`src/rtl/mode_select_pkg.sv`:
```
// Shared types and board constants for the push-button mode selector.
// Default cycle counts assume the 12 MHz board clock.
package mode_select_pkg;

   typedef enum logic [1:0] {
      IDLE      = 2'd0,
      PRESSED   = 2'd1,
      LONG_HELD = 2'd2
   } mode_state_t;

   localparam int MODE_W              = 3;
   localparam int CLK_HZ              = 12_000_000;
   localparam int DEBOUNCE_CYCLES_DEF = 120_000;
   localparam int LONG_CYCLES_DEF     = 12_000_000;

   // Counter width for a count of n cycles; never narrower than one bit.
   function automatic int cnt_width(input int n);
      return (n > 1) ? $clog2(n) : 1;
   endfunction

endpackage

```
`src/rtl/btn_debounce.sv`:
```
// Two-flop synchroniser, polarity normalisation and stable-level debounce.
// btn_db is 1 while the button is accepted as pressed; btn_rise marks the edge that sets it.
module btn_debounce
   import mode_select_pkg::*;
#(
   parameter int DEBOUNCE_CYCLES = DEBOUNCE_CYCLES_DEF,
   parameter bit BTN_ACTIVE_LOW  = 1'b1
) (
   input  logic clk,
   input  logic rst,
   input  logic btn_in,
   output logic btn_db,
   output logic btn_rise
);

   localparam int             DB_W    = cnt_width(DEBOUNCE_CYCLES);
   localparam logic [DB_W-1:0] DB_LAST = DB_W'(DEBOUNCE_CYCLES - 1);
   localparam logic           PIN_REL = BTN_ACTIVE_LOW;

   logic            sync_p0;
   logic            sync_p1;
   logic            pressed_p1;
   logic [DB_W-1:0] db_cnt;
   logic            db_hit;

   // Stage p0/p1: metastability synchroniser, reset to the released pin level
   always_ff @(posedge clk) begin
      if (rst) begin
         sync_p0 <= PIN_REL;
         sync_p1 <= PIN_REL;
      end else begin
         sync_p0 <= btn_in;
         sync_p1 <= sync_p0;
      end
   end

   assign pressed_p1 = sync_p1 ^ BTN_ACTIVE_LOW;
   assign db_hit     = (pressed_p1 != btn_db) && (db_cnt == DB_LAST);
   assign btn_rise   = db_hit & ~btn_db;

   // Debounce: accept a new level only after DEBOUNCE_CYCLES consecutive differing samples
   always_ff @(posedge clk) begin
      if (rst) begin
         db_cnt <= '0;
         btn_db <= 1'b0;
      end else if (pressed_p1 == btn_db) begin
         db_cnt <= '0;
      end else if (db_hit) begin
         db_cnt <= '0;
         btn_db <= ~btn_db;
      end else begin
         db_cnt <= db_cnt + 1'b1;
      end
   end

endmodule

```
`src/rtl/mode_select.sv`:
```
// Push-button run-mode selector feeding the NIOS mode PIO: short presses step a
// wrapping mode counter, a long press returns the mode to 0.
module mode_select
   import mode_select_pkg::*;
#(
   parameter int DEBOUNCE_CYCLES = DEBOUNCE_CYCLES_DEF,
   parameter int LONG_CYCLES     = LONG_CYCLES_DEF,
   parameter int MODE_MAX        = 7,
   parameter bit BTN_ACTIVE_LOW  = 1'b1
) (
   input  logic              clk_in_clk,
   input  logic              reset_reset,
   input  logic              btn_in,
   output logic [MODE_W-1:0] mode_export,
   output logic              mode_stb,
   output logic              long_press_stb
);

   localparam int               HOLD_W    = cnt_width(LONG_CYCLES);
   localparam logic [HOLD_W-1:0] HOLD_LAST = HOLD_W'(LONG_CYCLES - 1);
   localparam logic [MODE_W-1:0] MODE_TOP  = MODE_W'(MODE_MAX);

   mode_state_t       state;
   mode_state_t       state_nxt;
   logic [HOLD_W-1:0] hold_cnt;
   logic              btn_db;
   logic              btn_rise;
   logic              short_hit;
   logic              long_hit;

   btn_debounce #(
      .DEBOUNCE_CYCLES (DEBOUNCE_CYCLES),
      .BTN_ACTIVE_LOW  (BTN_ACTIVE_LOW)
   ) u_db (
      .clk      (clk_in_clk),
      .rst      (reset_reset),
      .btn_in   (btn_in),
      .btn_db   (btn_db),
      .btn_rise (btn_rise)
   );

   always_ff @(posedge clk_in_clk) begin
      if (reset_reset) begin
         state <= IDLE;
      end else begin
         state <= state_nxt;
      end
   end

   // Entering PRESSED on the debounce edge itself makes the long-press strobe land
   // exactly LONG_CYCLES after btn_db rises.
   always_comb begin
      state_nxt = state;
      case (state)
         IDLE: begin
            if (btn_rise) state_nxt = PRESSED;
         end
         PRESSED: begin
            if (!btn_db)                    state_nxt = btn_rise ? PRESSED : IDLE;
            else if (hold_cnt == HOLD_LAST) state_nxt = LONG_HELD;
         end
         LONG_HELD: begin
            if (!btn_db) state_nxt = btn_rise ? PRESSED : IDLE;
         end
         default: state_nxt = IDLE;
      endcase
   end

   always_comb begin
      short_hit = 1'b0;
      long_hit  = 1'b0;
      if (state == PRESSED) begin
         short_hit = !btn_db;
         long_hit  = btn_db && (hold_cnt == HOLD_LAST);
      end
   end

   // Hold counter runs only while PRESSED and clears on every exit, so it never wraps
   always_ff @(posedge clk_in_clk) begin
      if (reset_reset) begin
         hold_cnt <= '0;
      end else if ((state == PRESSED) && !short_hit && !long_hit) begin
         hold_cnt <= hold_cnt + 1'b1;
      end else begin
         hold_cnt <= '0;
      end
   end

   always_ff @(posedge clk_in_clk) begin
      if (reset_reset) begin
         mode_export    <= '0;
         mode_stb       <= 1'b0;
         long_press_stb <= 1'b0;
      end else begin
         mode_stb       <= short_hit;
         long_press_stb <= long_hit;
         if (long_hit) begin
            mode_export <= '0;
         end else if (short_hit) begin
            mode_export <= (mode_export == MODE_TOP) ? '0 : mode_export + 1'b1;
         end
      end
   end

endmodule

```
`config.mk`:
```
export PLATFORM = asap7
export DESIGN_NAME = mode_select
export DESIGN_NICKNAME = d
export VERILOG_FILES = /design/src/rtl/mode_select_pkg.sv /design/src/rtl/btn_debounce.sv /design/src/rtl/mode_select.sv
export SDC_FILE = /design/constraint.sdc
export NUM_CORES = 1
export LEC_CHECK = 0
export ABC_CLOCK_PERIOD_IN_PS = 500
export BUFFER_PORTS_ARGS = -buffer_cell BUFx2_ASAP7_75t_R
export CORE_ASPECT_RATIO = 1.2
export CORE_MARGIN = 1
export CORE_UTILIZATION = 60
export CORNER = BC
export CTS_CLUSTER_DIAMETER = 15
export DETAILED_ROUTE_END_ITERATION = 6
export GPL_TIMING_DRIVEN = 1
export PLACE_DENSITY = 0.79
export RECOVER_POWER = 25
export SLEW_MARGIN = 15
export SYNTH_ARGS = -nofsm -noshare
export SYNTH_HDL_FRONTEND = slang
export SYNTH_SLANG_ARGS = --single-unit
```
`constraint.sdc`:
```
# times in ps, capacitances in fF
create_clock -name clk_in_clk -period 500 [get_ports clk_in_clk]
set_input_delay 100 -clock clk_in_clk [delete_from_list [all_inputs] [get_ports clk_in_clk]]
set_output_delay 100 -clock clk_in_clk [all_outputs]
set_load 0.5 [all_outputs]
```
==> results of run 1 <==
==> area by class of cell <==
class | count | area, sq um
inverters | 15 | 0.656
clock buffers | 8 | 1.11
flip-flops and latches | 51 | 14.9
well taps | 58 | 1.69
fillers | 271 | 17.3
repair buffers | 7 | 0.510
multi-input cells | 160 | 16.3
==> sequential cells by signal (all words and copies together), names as in the netlist <==
name and cells:
hold_cnt 24, long_press_stb 1, mode_export 3, mode_stb 1
state 2, u_db.btn_db 1, u_db.db_cnt 17, u_db.sync_p0 1
u_db.sync_p1 1
==> worst reg2reg max path, stage by stage (launching register included) <==
cell and delay (ps):
DFFHQNx1 53, OR4x1 49, NOR2x1 13, AND4x1 41, NOR3x2 42, OA211x2 51
==> report_power, final <==
part	internal (W)	switching, W	total, W	leakage (nW)
clock network	0.0000565	0.0000489	0.000105	0.946
logic	0.000000996	0.00000156	0.00000257	11.6
registers	0.000153	0.000000274	0.000153	8.36
==> worst paths after layout <==
check / from / to / slack [ps]
max: hold_cnt[0] / hold_cnt[21] / 253
min: u_db.sync_p0 / u_db.sync_p1 / 33
max reg2reg: hold_cnt[0] / hold_cnt[21] / 253
min reg2reg: u_db.sync_p0 / u_db.sync_p1 / 33
==> layer usage <==
metal,share of wire,vias to the layer above
M1,-,804
M2,0.41,994
M3,0.52,51
M4,0.038,11
M5,0.024,0
M6,0,0
M7,0,-
==> cell usage in the layout (no fill, tap or decap) <==
master	Yosys	layout
INVx1	15	15
OAI21x1	11	11
NAND2x1	22	22
BUFx2	2	13
DFFHQNx1	51	51
OR3x1	18	18
OR4x1	11	11
XOR2x2	9	9
OAI22x1	1	1
AND5x1	1	1
BUFx12	0	1
NAND3x1	1	1
OR4x2	2	2
AOI21x1	1	1
AND3x1	31	31
OA211x2	2	2
AND2x2	14	15
BUFx24	0	1
OR3x2	1	1
NOR3x1	2	2
NOR2x1	5	5
AND4x1	1	2
AND2x4	3	2
AO21x1	2	2
AND3x2	2	2
OR2x2	12	12
OR5x1	2	2
XNOR2x2	4	4
NOR3x2	1	1
==> kinds of logic after synthesis <==
| kind of cell | share of synthesized area |
|---|---|
| AND/OR/NAND/NOR | 0.378 |
| flip-flops | 0.455 |
| buffers and inverters | 0.0433 |
| AO/OA/AOI/OAI | 0.0598 |
| XOR/XNOR | 0.0638 |
==> metrics by stage <==
stage | utilization | cells | hold WS (ps)
5_1_grt | 0.671 | 299 | 33.9
3_5_place_dp | 0.651 | 291 | 31.6
6_report | 0.671 | 299 | 32.8
2_1_floorplan | - | 233 | 30.4
4_1_cts | 0.672 | 299 | 33.1
3_3_place_gp | 0.651 | 291 | 31.0
==> flow_metrics.py, run 1 <==
metrics = {
    "timing": {
        "min_period_over_period": 0.494,
        "slew_headroom": 0.782,
        "tightestPinTransition_ps": 69.8,
        "hold_viol_final": 0,
        "finalSetupViolations": 0,
        "fin_skew_ps": 4.12,
        "fin_crit_ps": 247,
        "setup_ws_ps": 253,
        "tns_ps": 0,
        "clock.fmax_mhz": 4050,
        "rsz0062_at_grt": "no",
        "drv_slew": 0,
    },
    "clock_network": {
        "cts_setup_buffers": 0,
        "post_cts_resized": 0,
        "cts_buffers": 5,
        "cts_root_buffer": "BUFx2",
        "cts_tree": "done",
        "path_clk_slew_ps": 34,
        "max-clock-path-buffers": 2,
        "insertion_delay_ps": 42,
        "clock-sinks": 51,
        "ctsHoldBuffers": 0,
        "htreeDepth": 2,
    },
    "synthesis": {
        "yosysTopAreaCell": "DFFHQNx1",
        "ys_seq_area_frac": 0.455,
        "syn_nets": 236,
        "yosys_warnings": 1,
        "synth.area.top_cells": "DFFHQNx1 (45%), AND3x1 (8.3%), NAND2x1 (5.9%)",
        "synthTopCellsByCount": "DFFHQNx1 (51), AND3x1 (31), NAND2x1 (22)",
        "syn_area_sq_um": 32.7,
        "synth_ff_type": "DFFHQNx1",
        "synthDistinctLibCells": 30,
        "syn_inst": 233,
        "async_flop_share": 0,
        "synth.avg_cell_area_sq_um": 0.140,
        "synth_seq_cells": 51,
        "synth_top_cell_area_share": 0.455,
        "synth.most_common_cell": "DFFHQNx1",
    },
    "placed_design": {
        "port_buffers": 7,
        "place_congestion": 0.514,
        "post-place-ws_ps": 264,
        "placed_area_sq_um": 34.1,
        "post-dp-hpwl_um": 301,
    },
    "drt": {
        "drt-pass1-iter-count": 4,
        "totalWireLength_um": 422,
        "ant_nets": 0,
        "drc": 0,
        "wl_m2_um": 174,
        "viasPerCell": 6.22,
        "dr_total_vias": 1860,
        "drtIter0Drc": 29,
        "wl_m3_um": 220,
        "routedWlPerCell_um": 1.41,
        "wl_m4_um": 16,
    },
    "floorplan": {
        "fp-row-count": 29,
        "core_sq_um": 52.4,
        "die_w_um": 8.74,
        "start_util": 0.623,
        "die_h_um": 10.1,
        "dieArea_sq_um": 88.1,
        "io_pins": 8,
    },
    "global_routing": {
        "grt.m3_usage": 0.132,
        "grt_pass1_wl_um": 724,
        "grt_pass1_vias": 1810,
        "use_m2": 0.131,
        "grt-ovfl-total": 0,
        "grt_usage": 0.0622,
        "grt_max_degree": 25,
        "grtUsagem4": 0.0186,
        "grt.busiest_layer": "M3",
    },
    "power_and_ir_drop": {
        "power_w": 0.000261,
        "power_leakage_nw": 20.9,
        "powerDensity_nw_per_um2": 7430,
        "ir_drop_mv": 2.00,
    },
    "worst_setup_path": {
        "startpoint_type": "flip-flop",
        "reg2reg_depth": 5,
        "critPathKind": "flip-flop to flip-flop",
        "cp_top_family": "simple AND/OR/NAND/NOR gates",
        "cp_max_fo": 24,
        "crit_arrival_ps": 289,
        "crit_required_ps": 542,
        "cp_cell_sequence": "OR4x1 > NOR2x1 > AND4x1 > NOR3x2 > OA211x2",
        "max_stage_delay_ps": 53,
        "timing.critical_path.buf_inv": 0,
        "cp.depth": 5,
        "endpoint_kind": "flip-flop",
        "crit_slowest_cell": "DFFHQNx1",
    },
    "final_layout": {
        "nets": 243,
        "stdcell_area_sq_um": 35.2,
        "antenna_cells": 0,
        "area.growth.synth_to_final_pct": 7.58,
        "layout-drive-gt1-share": 0.270,
    },
    "worst_hold_path": {
        "min_path_type": "flip-flop to flip-flop",
        "holdPathStages": 1,
    },
    "run_status": {
        "status": "completed",
    },
    "job": {
        "max_cap_viol_count": 0,
    },
}
Power figures use the tool's default switching activity.
==> inputs of run 2 (changes only) <==
ABC_AREA = 1   (was not set)
ABC_CLOCK_PERIOD_IN_PS = 220   (was 500)
CORE_UTILIZATION = 56   (was 60)
PLACE_DENSITY = 0.77   (was 0.79)
clock period = 220 ps   (was 500 ps; I/O delays follow)
==> run 2 against run 1 <==
Effect of this change:
- utilization is 4.8 points lower
- critical endpoint is now hold_cnt[17]
- synthesized area is 25% higher
- critical path type unchanged
- sequential cell count stayed put
- count of clock-buffer cells in the layout is 2 lower
- clock skew is 0.83 ps higher
- register-to-register slack worse by 240 ps
- largest power group unchanged
- first-iteration DRC count is 48% higher
- via count is 25% higher
==> flow_metrics.py, run 2 <==
metrics = {
    "power_and_ir_drop": {
        "powerDensity_nw_per_um2": 11600,
        "ir_drop_mv": 3.68,
        "power_leakage_nw": 27.1,
    },
    "global_routing": {
        "grt-ovfl-total": 0,
        "grt_pass1_vias": 2253,
        "grt_max_degree": 19,
        "grt_pass1_wl_um": 933,
        "grt_usage": 0.0639,
    },
    "worst_setup_path": {
        "crit_required_ps": 254,
        "cp_max_fo": 8,
        "endpoint_kind": "flip-flop",
        "startpoint_type": "flip-flop",
        "crit_arrival_ps": 239,
        "critPathKind": "flip-flop to flip-flop",
        "reg2reg_depth": 9,
    },
    "timing": {
        "min_period_over_period": 0.935,
        "drv_slew": 0,
        "fin_skew_ps": 4.94,
        "hold_viol_final": 0,
        "tightestPinTransition_ps": 57.2,
        "rsz0062_at_grt": "no",
        "tns_ps": 0,
        "clock.fmax_mhz": 4860,
        "finalSetupViolations": 0,
        "slew_headroom": 0.821,
        "fin_crit_ps": 206,
    },
    "floorplan": {
        "die_w_um": 9.78,
        "dieArea_sq_um": 111,
        "die_h_um": 11.3,
        "start_util": 0.574,
        "fp-row-count": 34,
        "io_pins": 8,
        "core_sq_um": 70.9,
    },
    "clock_network": {
        "cts_tree": "done",
        "insertion_delay_ps": 42,
        "path_clk_slew_ps": 34,
        "clock-sinks": 51,
        "post_cts_resized": 0,
        "htreeDepth": 2,
        "max-clock-path-buffers": 2,
        "cts_root_buffer": "BUFx2",
        "cts_buffers": 5,
    },
    "synthesis": {
        "syn_area_sq_um": 40.7,
        "synth_xor_area_frac": 0.0673,
        "synth.most_common_cell": "NOR2x1",
        "async_flop_share": 0,
        "ys_seq_area_frac": 0.365,
        "synth_ff_type": "DFFHQNx1",
        "syn_nets": 333,
        "synth.avg_cell_area_sq_um": 0.123,
        "synth_comb_area_leader": "simple AND/OR/NAND/NOR gates",
        "synth-adder-area-share": 0,
        "yosys.area_share.simple": 0.433,
        "synth_compound_area_frac": 0.0662,
        "yosysTopAreaCell": "DFFHQNx1",
        "syn_inst": 330,
        "yosys_warnings": 1,
        "synthDistinctLibCells": 26,
        "synth.area.top_cells": "DFFHQNx1 (37%), NOR2x1 (12%), NAND2x1 (11%)",
        "synth_top_cell_area_share": 0.365,
        "synthTopCellsByCount": "NOR2x1 (58), NAND2x1 (52), DFFHQNx1 (51)",
        "synth_seq_cells": 51,
    },
    "drt": {
        "dr_total_vias": 2330,
        "drt-pass1-iter-count": 2,
        "ant_nets": 0,
        "drtIter0Drc": 43,
        "routedWlPerCell_um": 1.26,
        "viasPerCell": 5.57,
        "drc": 0,
        "totalWireLength_um": 528,
    },
    "placed_design": {
        "place_congestion": 0.508,
        "dp.cells": 403,
        "port_buffers": 7,
        "post-dp-hpwl_um": 407,
    },
    "worst_hold_path": {
        "min_path_type": "input port to flip-flop",
        "holdPathStages": 2,
    },
    "final_layout": {
        "fin_cells": 418,
        "area.growth.synth_to_final_pct": 8.38,
        "antenna_cells": 0,
        "layout-drive-gt1-share": 0.220,
        "seq_area_sq_um": 14.9,
        "largest_reg_flops": 24,
        "n_fill_cell": 382,
        "top_register": "hold_cnt",
        "final_cell_mix": "NOR2x1 (58), NAND2x1 (52), DFFHQNx1 (51), INVx1 (49), AND2x2 (18)",
        "final_common_cell": "NOR2x1",
        "reg.largest.list": "hold_cnt (24), u_db.db_cnt (17), mode_export (3)",
        "nets": 352,
        "multi_input_area_sq_um": 23.1,
    },
    "run_status": {
        "status": "completed",
    },
    "job": {
        "max_cap_viol_count": 0,
    },
}
[run 2: changes by cell type after synthesis, sizes merged, moves of 9 or more]
cell,previous run,this run
NOR2,5,62
AND3,33,17
NAND2,22,55
AOI21,1,12
OR3,19,2
OR4,13,4
INV,15,50
[run 2: critical path, cell delays in order (launching register included)]
cell and delay (ps):
DFFHQNx1 51, NOR2x2 21, NAND2x2 19, NOR2x2 16, NAND2x2 15, INVx3 10
AOI21x1 15, NAND2x2 14, BUFx6f 22, NOR2x1 9
[run 2: layout make-up]
cell class                      count  area share
Multi-Input combinational cell    224       0.522
Clock inverter                      2     0.00330
Sequential cell                    51       0.337
Inverter                           50      0.0502
Timing Repair Buffer               17      0.0324
Clock buffer                        6     0.00991
Tap cell                           68      0.0449
[run 2: layer usage]
metal,GRT usage,wire [um]
M3,0.141,276
M7,0,0
M6,0,0
M5,0.0163,7
M4,0.0130,20
M2,0.137,224
[run 2: metrics by stage]
stage	setup slack (ps)	area [sq um]	hold WS, ps	power, W	util
6_report	14.3	44.1	12.4	0.000513	0.623
3_5_place_dp	10.6	42.9	31.8	0.000370	0.605
4_1_cts	1.11	43.5	11.8	0.000515	0.614
2_1_floorplan	18.2	40.7	30.4	0.000369	-
5_1_grt	6.72	44.1	10.3	0.000523	0.623
3_3_place_gp	14.3	42.9	31.6	0.000370	0.605
[run 2: worst paths after layout]
kind | startpoint | endpoint | slack (ps)
max | hold_cnt[0] | hold_cnt[17] | 14
max reg2reg | hold_cnt[0] | hold_cnt[17] | 14
min | btn_in | u_db.sync_p0 | 12
min reg2reg | u_db.sync_p0 | u_db.sync_p1 | 33
[run 2: what timing repair did]
item,4_1_cts,5_1_grt
hold buffers,0,0
setup endpoints to repair,0,12
endpoints found under the hold margin,0,0
setup buffers,0,7
[run 2: cell families after synthesis]
| kind of cell | Yosys count |
|---|---|
| AOI/OAI and AO/OA | 24 |
| xor gates and xnor gates | 17 |
| and+or+nand+nor | 183 |
| DFF | 51 |
| buffers and inverters | 55 |
[run 2: report_power, final]
| part | internal [W] | switching, W |
|---|---|---|
| Clock | 0.0000424 | 0.000114 |
| Sequential | 0.000348 | 0.000000585 |
| Combinational | 0.00000246 | 0.00000487 |
| Total | 0.000393 | 0.000120 |
==> inputs of run 3 (changes only) <==
CORE_UTILIZATION = 45   (was 56)
PLACE_DENSITY = 0.64   (was 0.77)
==> run 3 against run 2 <==
Effect of this change:
- setup slack got worse by 6.0 ps
- die area increased by 20%
- cell count unchanged
- non-clock buffer count decreased by 8
- power increased by 6.2%
- clock skew about the same
==> flow_metrics.py, run 3 (synthesis gave the netlist of run 2 again) <==
metrics = {
    "drt": {
        "ant_nets": 0,
        "drtIter0Drc": 37,
        "drt-pass1-iter-count": 3,
        "dr_total_vias": 2228,
        "drc": 0,
        "routedWlPerCell_um": 1.25,
        "viasPerCell": 5.33,
        "totalWireLength_um": 522,
    },
    "timing": {
        "min_period_over_period": 0.962,
        "clock.fmax_mhz": 4720,
        "tns_ps": 0,
        "fin_crit_ps": 212,
        "hold_viol_final": 0,
        "rsz0062_at_grt": "no",
        "finalSetupViolations": 0,
        "tightestPinTransition_ps": 90.1,
        "fin_skew_ps": 4.98,
        "slew_headroom": 0.718,
        "drv_slew": 0,
        "setup_ws_ps": 8.31,
    },
    "floorplan": {
        "die_h_um": 12.4,
        "io_pins": 8,
        "die_w_um": 10.7,
        "core_sq_um": 88.6,
        "fp-row-count": 38,
        "start_util": 0.459,
        "dieArea_sq_um": 133,
    },
    "global_routing": {
        "grt_max_degree": 19,
        "grt_pass1_vias": 2170,
        "grt_pass1_wl_um": 918,
        "grt_usage": 0.0534,
        "grt-ovfl-total": 0,
    },
    "worst_setup_path": {
        "cp_max_fo": 18,
        "crit_required_ps": 250,
        "timing.critical_path.buf_inv": 1,
        "endpoint_kind": "flip-flop",
        "startpoint_type": "flip-flop",
        "cp_top_family": "simple AND/OR/NAND/NOR gates",
        "cp_common_cell": "NAND2x2",
        "max_stage_delay_ps": 48,
        "crit_slowest_cell": "DFFHQNx1",
        "crit_arrival_ps": 242,
        "cp_cell_sequence": "NOR2x1 > NAND2x2 > NOR2x2 > NAND2x2 > INVx3 > AOI21x1 > NAND2x2 > AOI21x1",
        "critPathKind": "flip-flop to flip-flop",
    },
    "clock_network": {
        "post_cts_resized": 0,
        "path_clk_slew_ps": 37,
        "clock-sinks": 51,
        "cts_root_buffer": "BUFx2",
        "max-clock-path-buffers": 2,
        "htreeDepth": 2,
        "insertion_delay_ps": 44,
        "cts_setup_buffers": 0,
        "cts_tree": "done",
        "cts_buffers": 5,
        "ctsHoldBuffers": 0,
    },
    "run_status": {
        "status": "completed",
    },
    "final_layout": {
        "antenna_cells": 0,
        "final_common_cell": "NOR2x1",
        "nets": 344,
        "reg.largest.list": "hold_cnt (24), u_db.db_cnt (17), mode_export (3)",
        "top_register": "hold_cnt",
        "utilization": 0.494,
        "area.growth.synth_to_final_pct": 7.59,
        "final_cell_mix": "NOR2x1 (58), NAND2x1 (52), DFFHQNx1 (51), INVx1 (48), AND2x2 (18)",
        "largest_reg_flops": 24,
        "layout-drive-gt1-share": 0.205,
    },
    "power_and_ir_drop": {
        "p_sw_w": 0.000125,
        "ir_drop_mv": 3.82,
        "p_seq_frac": 0.640,
        "p_int_w": 0.000420,
        "clockPowerShare": 0.346,
        "power_leakage_nw": 25.9,
        "powerDensity_nw_per_um2": 12400,
        "switching_share": 0.229,
        "combPwrFrac": 0.014,
    },
    "placed_design": {
        "port_buffers": 7,
        "post-dp-hpwl_um": 414,
        "post-place-ws_ps": 17.7,
        "place_congestion": 0.506,
    },
    "job": {
        "max_cap_viol_count": 0,
    },
    "worst_hold_path": {
        "min_path_type": "input port to flip-flop",
    },
}
## run 3: path summary, 6_finish.rpt
path,cells past startpoint,endpoint,start,slack [ps]
worst max-delay path,8,hold_cnt[18],hold_cnt[3],8
worst min-delay path,2,u_db.sync_p0,btn_in,12
worst max register to register,8,hold_cnt[18],hold_cnt[3],8
worst min register to register,1,u_db.sync_p1,u_db.sync_p0,33
## run 3: final cells by class
cell class | count | area [sq um]
fill | 483 | 44.8
clock inverter | 2 | 0.175
sequential | 51 | 14.9
multi-input combinational | 224 | 23.1
clock buffer | 6 | 0.598
tap | 76 | 2.22
inverter | 50 | 2.23
timing repair buffer | 9 | 0.671
## run 3: per-stage QoR
stage	hold WS [ps]	instance area [sq um]	power (W)	instances
5_1_grt	7.52	43.8	0.000561	418
4_1_cts	10.3	43.8	0.000551	418
3_3_place_gp	31.7	43.1	0.000370	410
6_report	11.6	43.8	0.000545	418
3_5_place_dp	31.5	43.1	0.000370	410
2_1_floorplan	30.4	40.7	0.000369	330
## run 3: worst reg2reg max path, delay by kind of cell (launching register included)
family / cells / stage delay, ps
simple gates: 5 / 101
flops: 1 / 48
compound gates: 2 / 39
buf+inv: 1 / 10
## run 3: power by group through the flow
stage	Combinational [W]	Sequential, W	Clock, W
after floorplan	0.00000670	0.000362	0
after global placement	0.00000753	0.000362	0
after detailed placement	0.00000750	0.000362	0
after CTS	0.00000754	0.000349	0.000194
after global routing	0.00000780	0.000349	0.000204
final	0.00000735	0.000349	0.000188
## run 3: per-layer routing
| metal | up-vias | routed length [um] | track usage |
|---|---|---|---|
| M7 | - | 0 | 0 |
| M6 | 0 | 0 | 0 |
| M5 | 0 | 8 | 0.0163 |
| M4 | 7 | 20 | 0.0149 |
| M3 | 35 | 266 | 0.114 |
| M2 | 1160 | 226 | 0.114 |
| M1 | 1026 | - | - |
